File: config.mk
export PLATFORM = asap7
export DESIGN_NAME = not_arbiter
export DESIGN_NICKNAME = d
export VERILOG_FILES = /design/src/rtl/not_arbiter.sv
export SDC_FILE = /design/constraint.sdc
export NUM_CORES = 1
export LEC_CHECK = 0
export BUFFER_PORTS_ARGS = -buffer_cell BUFx2_ASAP7_75t_R
export CAP_MARGIN = 15
export CORE_MARGIN = 0.75
export CORE_UTILIZATION = 53
export CORNER = TC
export CTS_CLUSTER_DIAMETER = 10
export DETAILED_ROUTE_END_ITERATION = 8
export GPL_ROUTABILITY_DRIVEN = 0
export PLACE_DENSITY = 0.89
export SYNTH_ARGS = -nofsm -noshare
export SYNTH_HDL_FRONTEND = slang
export SYNTH_SLANG_ARGS = --single-unit
File: constraint.sdc
# times in ps, capacitances in fF
create_clock -name clk -period 413 [get_ports clk]
set_input_delay 61.95 -clock clk [delete_from_list [all_inputs] [get_ports clk]]
set_output_delay 61.95 -clock clk [all_outputs]
set_load 3 [all_outputs]
File: src/rtl/not_arbiter.sv
// Round-robin arbiter in front of a shared registered bitwise inverter.
// Accepted words come back inverted, tagged with the requester index, from a one-entry output register.
module not_arbiter #(
    parameter int N_REQ = 4,
    parameter int WIDTH = 8,
    parameter int IDW   = $clog2(N_REQ)
) (
    input  logic                   clk,
    input  logic                   rst,
    input  logic [N_REQ-1:0]       req_valid,
    input  logic [N_REQ*WIDTH-1:0] req_data,
    output logic [N_REQ-1:0]       req_ready,
    output logic                   rsp_valid,
    output logic [WIDTH-1:0]       rsp_data,
    output logic [IDW-1:0]         rsp_id,
    input  logic                   rsp_ready
);

    localparam logic [0:0] ST_EMPTY = 1'b0;
    localparam logic [0:0] ST_FULL  = 1'b1;

    // Handshake: a word moves when req_valid[i] && req_ready[i] at a rising edge;
    // a result moves when rsp_valid && rsp_ready at a rising edge.
    logic [0:0]       state_q, state_d;
    logic [IDW-1:0]   ptr_q, ptr_d;
    logic [WIDTH-1:0] rsp_data_q, rsp_data_d;
    logic [IDW-1:0]   rsp_id_q, rsp_id_d;

    logic             slot_free;
    logic             grant_found;
    logic [IDW-1:0]   grant_idx;
    logic [IDW-1:0]   cand_idx;
    logic [WIDTH-1:0] word [N_REQ];

    always_comb begin
        for (int k = 0; k < N_REQ; k++) begin
            word[k] = req_data[k*WIDTH +: WIDTH];
        end
    end

    // Reset gates the slot so req_ready stays low while rst is held.
    assign slot_free = !rst && ((state_q == ST_EMPTY) || rsp_ready);

    always_comb begin
        grant_found = 1'b0;
        grant_idx   = '0;
        cand_idx    = '0;
        for (int k = 0; k < N_REQ; k++) begin
            cand_idx = ptr_q + IDW'(k);
            if (({1'b0, ptr_q} + (IDW+1)'(k)) >= (IDW+1)'(N_REQ)) begin
                cand_idx = ptr_q + IDW'(k) - IDW'(N_REQ);
            end
            if (!grant_found && slot_free && req_valid[cand_idx]) begin
                grant_found = 1'b1;
                grant_idx   = cand_idx;
            end
        end
    end

    assign req_ready = grant_found ? (N_REQ'(1) << grant_idx) : '0;

    always_comb begin
        state_d    = state_q;
        ptr_d      = ptr_q;
        rsp_data_d = rsp_data_q;
        rsp_id_d   = rsp_id_q;
        if (grant_found) begin
            state_d    = ST_FULL;
            rsp_data_d = ~word[grant_idx];
            rsp_id_d   = grant_idx;
            ptr_d      = (grant_idx == IDW'(N_REQ-1)) ? '0 : grant_idx + 1'b1;
        end else if ((state_q == ST_FULL) && rsp_ready) begin
            state_d = ST_EMPTY;
        end
    end

    always_ff @(posedge clk or posedge rst) begin
        if (rst) begin
            state_q    <= ST_EMPTY;
            ptr_q      <= '0;
            rsp_data_q <= '0;
            rsp_id_q   <= '0;
        end else begin
            state_q    <= state_d;
            ptr_q      <= ptr_d;
            rsp_data_q <= rsp_data_d;
            rsp_id_q   <= rsp_id_d;
        end
    end

    assign rsp_valid = (state_q == ST_FULL);
    assign rsp_data  = rsp_data_q;
    assign rsp_id    = rsp_id_q;

endmodule

Word level (Yosys, flattened, before mapping)
Cells that the tools add are included.
{"block": "op_classes", "addsub": 4, "reduce_logical": 15, "n_eq_ne": 1, "mux": 23, "n_mul": 0, "div": 0, "n_lt_le_gt_ge": 5, "shifts": 1, "bitwise": 3}
{"operator": "$bmux W8 S2", "count": 1}
{"operator": "$mux W8", "count": 2}
{"operator": "$lt A2 B3 Y1 const B", "count": 4}
{"operator": "$mux W1", "count": 10}
{"operator": "$mux W2", "count": 5}
{"operator": "$logic_and A1 B1 Y1", "count": 9}
{"operator": "$bmux W1 S2", "count": 4}
{"operator": "$not A8 Y8", "count": 1}
{"operator": "$add A2 B1 Y2 const B", "count": 2}
{"operator": "$add A2 B2 Y2 const B", "count": 2}
{"operator": "$logic_not A1 Y1", "count": 4}
{"operator": "$mux W4", "count": 1}
{"operator": "$shl A1 B2 Y4 const A", "count": 1}
{"operator": "$ge A3 B3 Y1 const B", "count": 1}
{"operator": "$not A2 Y3", "count": 1}
{"operator": "$eq A2 B2 Y1 const B", "count": 1}
{"operator": "$reduce_bool A2 Y1", "count": 1}
{"operator": "$logic_or A1 B1 Y1", "count": 1}
{"operator": "$not A1 Y1", "count": 1}
{"block": "totals", "memories": 0, "rom_bits": 0, "wordCells": 56, "ff_bits": 13, "latchBits": 0, "ramBits": 0, "output_inout_bits": 15, "inputBits": 39}

Depth between registers and ports, before layout
Gate-level depths: netlist of run 1.
{"block": "logic_depth", "ltp_word": 22, "ltp_mapped": 10, "ltp_nobuf": 7}

Worst setup path after synthesis of run 1
Ideal clock, no wire load.
{"block": "synth_timing", "kind": "reg-to-output", "startpoint": "register ptr_q[1]", "endpoint": "output req_ready[0]", "arrival_time_ps": 348.6, "t_required_ps": 351.0, "path_buffers": 1, "path_stages_with_launch": 9, "slack_ps": 2.4, "path_cell_list": "DFFASRHQNx1 XOR2x2 OA211x2 OR3x1 AO33x2 OR3x1 BUFx3 OR3x1 INVx1"}
{"block": "synth_via", "elab_chain_len": 18, "elab_cells_between_ends": 31, "classes_between": "add/sub (3); shift (1); mux (17); reduce/logical (10)"}
{"item": "start: declaration", "line": "25", "text": "logic [IDW-1:0] ptr_q, ptr_d;"}
{"item": "start signal: assignment", "line": "85", "text": "ptr_q <= ptr_d;"}
{"item": "$bmux W1 S2", "line": "53", "text": "if (!grant_found && slot_free && req_valid[cand_idx]) begin"}
{"item": "$mux W1 (not written as such)", "line": "53"}
{"item": "$logic_and A1 B1 Y1", "line": "53"}
{"item": "$mux W1", "line": "53"}
{"item": "$logic_not A1 Y1", "line": "53"}
{"item": "$logic_and A1 B1 Y1 (2 in a row)", "line": "53"}
{"item": "$mux W1", "line": "53"}
{"item": "$logic_not A1 Y1", "line": "53"}
{"item": "$logic_and A1 B1 Y1 (2 in a row)", "line": "53"}
{"item": "$mux W1", "line": "53"}
{"item": "$logic_not A1 Y1", "line": "53"}
{"item": "$logic_and A1 B1 Y1 (2 in a row)", "line": "53"}
{"item": "$mux W2", "line": "53"}
{"item": "$shl A1 B2 Y4", "line": "60", "text": "assign req_ready = grant_found ? (N_REQ'(1) << grant_idx) : '0;"}
{"item": "$mux W4 *", "line": "60"}
{"item": "end: declaration", "line": "12", "text": "output logic [N_REQ-1:0] req_ready,"}
Mark *: on every way between the ends. The rest lies on a longest branch, timed or not. The select of a mux whose other input is x is not followed.

Worst setup path in the final report of run 1
{"block": "layout_timing", "startpoint": "register ptr_q[0]", "endpoint": "output req_ready[0]"}
The elaborated chain is that of the path after synthesis.

==> results of run 1 <==
## power by group
group          switching (mW)  internal, mW  total (mW)
combinational           0.219         0.220       0.440
sequential             0.0123        0.0699      0.0822
clock                  0.0122       0.00983      0.0220
total                   0.244         0.300       0.544
## worst min-delay path by stage
| stage | from | to | slack (ps) |
|---|---|---|---|
| floorplan | rsp_id[0]$_DFFE_PP0P_ | rsp_id[0]$_DFFE_PP0P_ | 56 |
| finish | rst | ptr_q[0]$_DFFE_PP0P_ | 50 |
| global placement | rsp_id[0]$_DFFE_PP0P_ | rsp_id[0]$_DFFE_PP0P_ | 58 |
| global route | rst | ptr_q[0]$_DFFE_PP0P_ | 51 |
| detailed placement | rsp_id[0]$_DFFE_PP0P_ | rsp_id[0]$_DFFE_PP0P_ | 59 |
| CTS | rst | ptr_q[0]$_DFFE_PP0P_ | 48 |
## critical path, cell delays in order (launching register included)
cell and delay, ps:
DFFASRHQNx1 68, BUFx6f 27, XOR2x2 28, OA211x2 37, OR3x1 31, AO33x2 43
OR3x2 41, OR3x1 31, INVx1 9, BUFx3 20
## final cells by class
class	instances	area, um2	area share
Inverter	42	1.84	0.0616
Clock buffer	4	0.292	0.00977
Timing Repair Buffer	76	6.24	0.209
Multi-Input combinational cell	122	14.6	0.490
Sequential cell	13	4.93	0.165
Tie cell	13	0.569	0.0191
Tap cell	46	1.34	0.0449
## Yosys cell counts, drive strengths merged, types with 5 or more instances
library cell,n
AND2,5
AO21,20
AO31,12
AOI21,8
BUF,15
DFFASRHQN,13
INV,42
NAND2,9
NOR2,7
OA21,5
OA211,12
OR3,7
OR5,8
## state kept, by name, indices dropped and copies added, names as in the netlist
register / count
rsp_data: 8
rsp_id: 2
ptr_q: 2
rsp_valid: 1
## routing by layer
metal,up-vias,part of all wire,GRT usage
M7,-,0,0
M6,0,0,0
M5,0,0.068,0.0464
M4,37,0.13,0.0239
M3,169,0.46,0.182
M2,1045,0.35,0.211
M1,826,-,-
## kinds of logic after synthesis
kind of cell | after synthesis | share of synthesized area
simple gates | 51 | 0.221
compound gates | 69 | 0.405
buf+inv | 57 | 0.138
other cells | 1 | 0.00194
xor+xnor | 2 | 0.0149
flops | 13 | 0.219
## timing repair
| action | in CTS | in global routing |
|---|---|---|
| endpoints found under the setup margin | 4 | 4 |
| setup buffers | 3 | 2 |
| hold endpoints to repair | 0 | 0 |
| gates cloned | 1 | 0 |
| resized for setup | 6 | 6 |
| pin swaps | 9 | 2 |
==> impl_metrics.toml, run 1 <==
[outcome]
status = "finished with violations"
violations = "setup timing"

[placed_design]
numPortBuffers = 53
placed_cell_area_um2 = 28.5
post-place-ws_ps = 9.65
dp_cells = 306
dp_hpwl_um = 399

[worst_setup_path]
end_kind = "primary output"
cp_max_fo = 5
rr_endpoint = "rsp_data[0]$_DFFE_PP0P_"
critPathArrivalTime_ps = 379
worstReg2RegStart = "ptr_q[0]$_DFFE_PP0P_"
rr_worst_depth = 11
crit_path_end = "req_ready[0]"
crit_start = "ptr_q[0]$_DFFE_PP0P_"
crit_path_start_kind = "register"
rrSetupSlack_ps = 14
crit_type = "register to primary output"
crit_required_ps = 351

[power]
ir_drop_v = 0.00523
power_density_nw_per_um2 = 18200
fin_total_pwr_mw = 0.544
leakage_nw = 23.1

[layout]
area_delta_synth_final_pct = 32.4
final_nets = 310
fin_util = 0.742
finalInstanceArea_um2 = 29.8
final_layout_size_suffix_gt1_frac = 0.459
nFillCells = 226
final_cell_mix = "BUFx2 (54), INVx1 (42), AO21x1 (20), BUFx3 (20)"
fin_cells = 316
antenna_cells = 0
final_common_cell = "BUFx2"

[global_route]
grt_usage = 0.0948
grt_pass1_wl_um = 805
grt_max_degree = 17
grt_pass1_vias = 1912
overflow = 0

[synth]
yosys.area.top_type_share = 0.219
syn_inst = 193
synth.distinct_cells = 32
yosysTopAreaCell = "DFFASRHQNx1"
ys_warn_count = 1
netlist_top_cells_area = "DFFASRHQNx1 (22%), AO31x2 (12%), INVx1 (8.2%), AO21x1 (7.8%), OA211x2 (6.2%)"
synth-seq-cells = 13
synth-async-reset-ratio = 1.00
ys_seq_area_frac = 0.219
syn_area_um2 = 22.5
avgSynthCellArea_um2 = 0.117
ys.flop_type = "DFFASRHQNx1"

[clocking]
clock_sinks = 13
htree_levels = 1
cts_hold_buf = 0
root_buffer = "BUFx2"
numCtsBuffers = 3
clock_path_buffers = 2
cts_tree = "built"
clkTransAtPathRegs_ps = 26
clk_latency_ps = 42

[timing]
finalCritPeriodShare = 1.07
rsz0062_at_grt = "yes"
worst_pin_slew_ps = 112
fmax_ghz = 2.27
period_needed_ps = 441
hold_ws_ps = 49.7
maxSlewViolCount = 0
finalSetupViolations = 4
finalSetupTns_ps = -85.5
clock_skew_ps = 4.14
finalHoldViolCount = 0
max_slew_margin = 0.649
fin_ws_ps = -28.2

[die]
rows = 23
ioPinCount = 54
coreArea_um2 = 40.2
die_y_um = 8.02
fp.dieW_um = 8.02
dieArea_um2 = 64.3
start_util = 0.560

[route]
drt-m2-wl_um = 173
wl_m4_um = 63
first_pass_iters = 4
drcViolationCount = 0
routed_wl_um = 500
dr_total_vias = 2077
drtIter0Drc = 54
route.m3.wl_um = 229
final_antenna_net_count = 0
avgRoutedWirePerCell_um = 1.58
vias_per_cell = 6.57

[hold_path]
min-delay-path-class = "input port to asynchronous set/reset pin"

[flow_run]
cap_violations = 0
No activity file was read; power rests on OpenSTA's default activity.
==> inputs of run 2 (changes only) <==
- CTS_CLUSTER_SIZE: unset -> 20
- GPL_TIMING_DRIVEN: unset -> 0
- PLACE_DENSITY: 0.89 -> 0.82
==> impl_metrics.toml, run 2 (same netlist as run 1, synthesis figures left out) <==
[die]
rows = 23
fp.dieW_um = 8.02
ioPinCount = 54
dieArea_um2 = 64.3
coreArea_um2 = 40.2
start_util = 0.560
die_y_um = 8.02

[worst_setup_path]
crit_path_start_kind = "register"
crit_required_ps = 351
rr_worst_depth = 10
cp_max_fo = 7
critPathArrivalTime_ps = 387
crit_type = "register to primary output"
end_kind = "primary output"

[power]
power_density_nw_per_um2 = 18000
ir_drop_v = 0.00460
fin_total_pwr_mw = 0.538
leakage_nw = 22.8

[clocking]
numCtsBuffers = 3
htree_levels = 1
clk_latency_ps = 41
clock_sinks = 13
root_buffer = "BUFx2"
clkTransAtPathRegs_ps = 23
clock_path_buffers = 2
cts_hold_buf = 0
cts_tree = "built"

[timing]
worst_pin_slew_ps = 104
finalSetupTns_ps = -124
fin_ws_ps = -36.3
max_slew_margin = 0.675
fmax_ghz = 2.23
period_needed_ps = 449
clock_skew_ps = 3.54
finalCritPeriodShare = 1.09
finalSetupViolations = 4
hold_ws_ps = 48.4
maxSlewViolCount = 0
rsz0062_at_grt = "yes"
finalHoldViolCount = 0

[placed_design]
placed_cell_area_um2 = 28.3
dp_hpwl_um = 370
post-place-ws_ps = -28.0
numPortBuffers = 53
dp_cells = 304

[global_route]
grt_pass1_vias = 1830
grt_usage = 0.0884
overflow = 0
grt_max_degree = 14
grt_pass1_wl_um = 761

[outcome]
violations = "setup timing"
status = "finished with violations"

[hold_path]
min-delay-path-class = "input port to asynchronous set/reset pin"

[route]
drcViolationCount = 0
first_pass_iters = 2
routed_wl_um = 449
vias_per_cell = 6.27
final_antenna_net_count = 0
drtIter0Drc = 79
avgRoutedWirePerCell_um = 1.43
dr_total_vias = 1970

[layout]
final_layout_size_suffix_gt1_frac = 0.470
antenna_cells = 0
finalInstanceArea_um2 = 29.8
final_nets = 308
fin_util = 0.741
final_cell_mix = "BUFx2 (62), INVx1 (42), AO21x1 (20), DFFASRHQNx1 (13), TIEHIx1 (13)"
final_common_cell = "BUFx2"
fin_cells = 314
largest_reg_flops = 8
area_delta_synth_final_pct = 32.2

[flow_run]
cap_violations = 0
==> run 2: power breakdown <==
part | internal [mW] | total [mW] | switching [mW] | leakage (nW)
sequential | 0.0699 | 0.0804 | 0.0105 | 2.41
combinational | 0.217 | 0.436 | 0.219 | 20.1
clock | 0.00982 | 0.0211 | 0.0112 | 0.273
==> run 2: layout make-up <==
class	count	area, um2
fillers	248	10.4
tie cells	13	0.569
well taps	46	1.34
repair buffers	60	4.81
inverters	42	1.84
multi-input cells	122	14.8
clock buffers	4	0.292
plain buffers	14	1.22
flip-flops and latches	13	4.93
==> run 2: path summary, 6_finish.rpt <==
| kind | start | end | slack (ps) |
|---|---|---|---|
| setup / recovery | ptr_q[0]$_DFFE_PP0P_ | req_ready[0] | -36 |
| hold / removal | rst | ptr_q[0]$_DFFE_PP0P_ | 48 |
| setup reg to reg | ptr_q[0]$_DFFE_PP0P_ | rsp_data[3]$_DFFE_PP0P_ | 19 |
| hold reg to reg | rsp_id[0]$_DFFE_PP0P_ | rsp_id[0]$_DFFE_PP0P_ | 59 |
| max in group asynchronous | rst | rsp_data[7]$_DFFE_PP0P_ | 336 |
| min in group clk | req_data[30] | rsp_data[6]$_DFFE_PP0P_ | 58 |
==> run 2: critical path, cell delays in order (launching register included) <==
cell	delay, ps
DFFASRHQNx1	63
BUFx6f	26
XOR2x2	28
OA211x2	44
OR3x1	34
AO33x2	45
OR3x2	42
OR3x1	32
INVx1	9
BUFx3	20
==> run 2: per-layer routing <==
layer	wire length, um	vias to the layer above	track usage
M1	-	820	-
M4	38	34	0.0145
M5	32	0	0.0490
M2	180	990	0.215
M7	0	-	0
M3	198	126	0.156
M6	0	0	0
==> run 2: timing repair <==
item	in CTS	in global routing
cloned	0	0
pin swaps	6	7
resized for setup	13	5
setup buffers	7	0
endpoints found under the setup margin	4	4
==> inputs of run 3 (changes only) <==
- PLACE_DENSITY: 0.82 -> 0.92
- REMOVE_ABC_BUFFERS: unset -> 1
- SKIP_LAST_GASP: unset -> 1
==> impl_metrics.toml, run 3 (same netlist as run 1, synthesis figures left out) <==
[layout]
area_delta_synth_final_pct = 31.6
final_layout_size_suffix_gt1_frac = 0.462
final_nets = 304
finalInstanceArea_um2 = 29.7
final_common_cell = "BUFx2"
antenna_cells = 0
nFillCells = 180
multi_input_area_um2 = 14.8
seqCellArea_um2 = 4.93
largest_reg_flops = 8
final_cell_mix = "BUFx2 (53), INVx1 (42), AO21x1 (19), BUFx3 (14)"

[power]
pwr-share-seq = 0.150
clkPwrFrac = 0.053
p_switching_mw = 0.252
leakage_nw = 22.4
p_int_mw = 0.308
power_density_nw_per_um2 = 18900
ir_drop_v = 0.00627
combPwrFrac = 0.797
switching_share = 0.450

[outcome]
violations = "setup timing"
status = "finished with violations"

[route]
avgRoutedWirePerCell_um = 1.65
final_antenna_net_count = 0
drtIter0Drc = 44
drcViolationCount = 0
routed_wl_um = 511
vias_per_cell = 6.77
dr_total_vias = 2098
first_pass_iters = 3

[timing]
fmax_ghz = 2.10
finalCritPeriodShare = 1.15
clock_skew_ps = 3.34
hold_ws_ps = 48.5
max_slew_margin = 0.489
worst_pin_slew_ps = 164
rsz0062_at_grt = "yes"
maxSlewViolCount = 0
period_needed_ps = 475
finalHoldViolCount = 0
fin_ws_ps = -62.2
finalSetupViolations = 4

[global_route]
overflow = 0
grt_pass1_wl_um = 813
grt_max_degree = 19
grt_pass1_vias = 1948
grt_usage = 0.0938

[die]
start_util = 0.560
fp.dieW_um = 8.02
dieArea_um2 = 64.3
ioPinCount = 54
rows = 23
die_y_um = 8.02
coreArea_um2 = 40.2

[clocking]
clkTransAtPathRegs_ps = 25
clock_path_buffers = 2
clock_sinks = 13
cts_tree = "built"
htree_levels = 1
numCtsBuffers = 3
clk_latency_ps = 42
root_buffer = "BUFx2"

[worst_setup_path]
rrSetupSlack_ps = 6
crit_type = "register to primary output"
rr_endpoint = "rsp_data[0]$_DFFE_PP0P_"
worstReg2RegStart = "ptr_q[0]$_DFFE_PP0P_"
rr_worst_depth = 11
crit_required_ps = 351
crit_path_start_kind = "register"
critPathArrivalTime_ps = 413
end_kind = "primary output"
cp_max_fo = 7

[flow_run]
cap_violations = 0

[placed_design]
post-place-ws_ps = -148
numPortBuffers = 53
dp_hpwl_um = 356
placed_cell_area_um2 = 27.0

[hold_path]
min-delay-path-class = "input port to asynchronous set/reset pin"
==> run 3: stage by stage <==
stage	util	total power, mW	cells	TNS [ps]
2_1_floorplan	-	0.383	190	-637
3_3_place_gp	0.671	0.441	289	-1322
3_5_place_dp	0.671	0.446	289	-1393
4_1_cts	0.728	0.537	309	-185
5_1_grt	0.737	0.579	310	-251
6_report	0.737	0.560	310	-209
==> run 3: metal layers <==
metal  up-vias  GRT usage  routed length (um)  part of all wire
M7           -          0                   0                 0
M6           0          0                   0                 0
M5           0     0.0398                  30             0.059
M4          33     0.0252                  53              0.10
M3         179      0.196                 255              0.50
M2        1073      0.194                 171              0.33
M1         813          -                   -                 -
==> run 3: timing repair <==
| action | 4_1_cts | 5_1_grt |
|---|---|---|
| pin swaps | 6 | 1 |
| gates resized for setup | 12 | 5 |
| setup endpoints to repair | 15 | 11 |
| hold buffers | 0 | 0 |
| cloned | 1 | 0 |
| setup buffers | 15 | 2 |
==> run 3: cell type report <==
| cell class | instances | area share |
|---|---|---|
| multi-input combinational | 122 | 0.498 |
| sequential | 13 | 0.166 |
| tie | 13 | 0.0192 |
| inverter | 42 | 0.0619 |
| clock buffer | 4 | 0.0143 |
| tap | 46 | 0.0452 |
| timing repair buffer | 70 | 0.195 |
==> run 3: how the worst max path moves through the flow <==
stage / startpoint / endpoint / slack [ps] / cells after the start
2_1_floorplan: ptr_q[0]$_DFFE_PP0P_ / req_ready[0] / -88 / 7
3_3_place_gp: ptr_q[0]$_DFFE_PP0P_ / req_ready[0] / -144 / 8
3_5_place_dp: ptr_q[0]$_DFFE_PP0P_ / req_ready[0] / -148 / 8
4_1_cts: ptr_q[0]$_DFFE_PP0P_ / req_ready[0] / -54 / 10
5_1_grt: ptr_q[0]$_DFFE_PP0P_ / req_ready[0] / -72 / 10
6_report: ptr_q[0]$_DFFE_PP0P_ / req_ready[0] / -62 / 10
==> run 3: critical path, stage by stage, from the launching register on <==
cell and delay [ps]:
DFFASRHQNx1 67, BUFx3 29, BUFx12f 20, XOR2x2 27, OA211x2 40, OR3x1 31
AO33x2 43, OR3x2 46, OR3x1 33, INVx1 11, BUFx3 21
==> run 3: power groups by stage <==
stage / Combinational (mW) / Clock, mW / Sequential [mW]
floorplan: 0.292 / 0 / 0.0904
global placement: 0.348 / 0 / 0.0927
detailed placement: 0.353 / 0 / 0.0933
CTS: 0.424 / 0.0298 / 0.0838
global route: 0.463 / 0.0311 / 0.0853
finish: 0.446 / 0.0299 / 0.0840
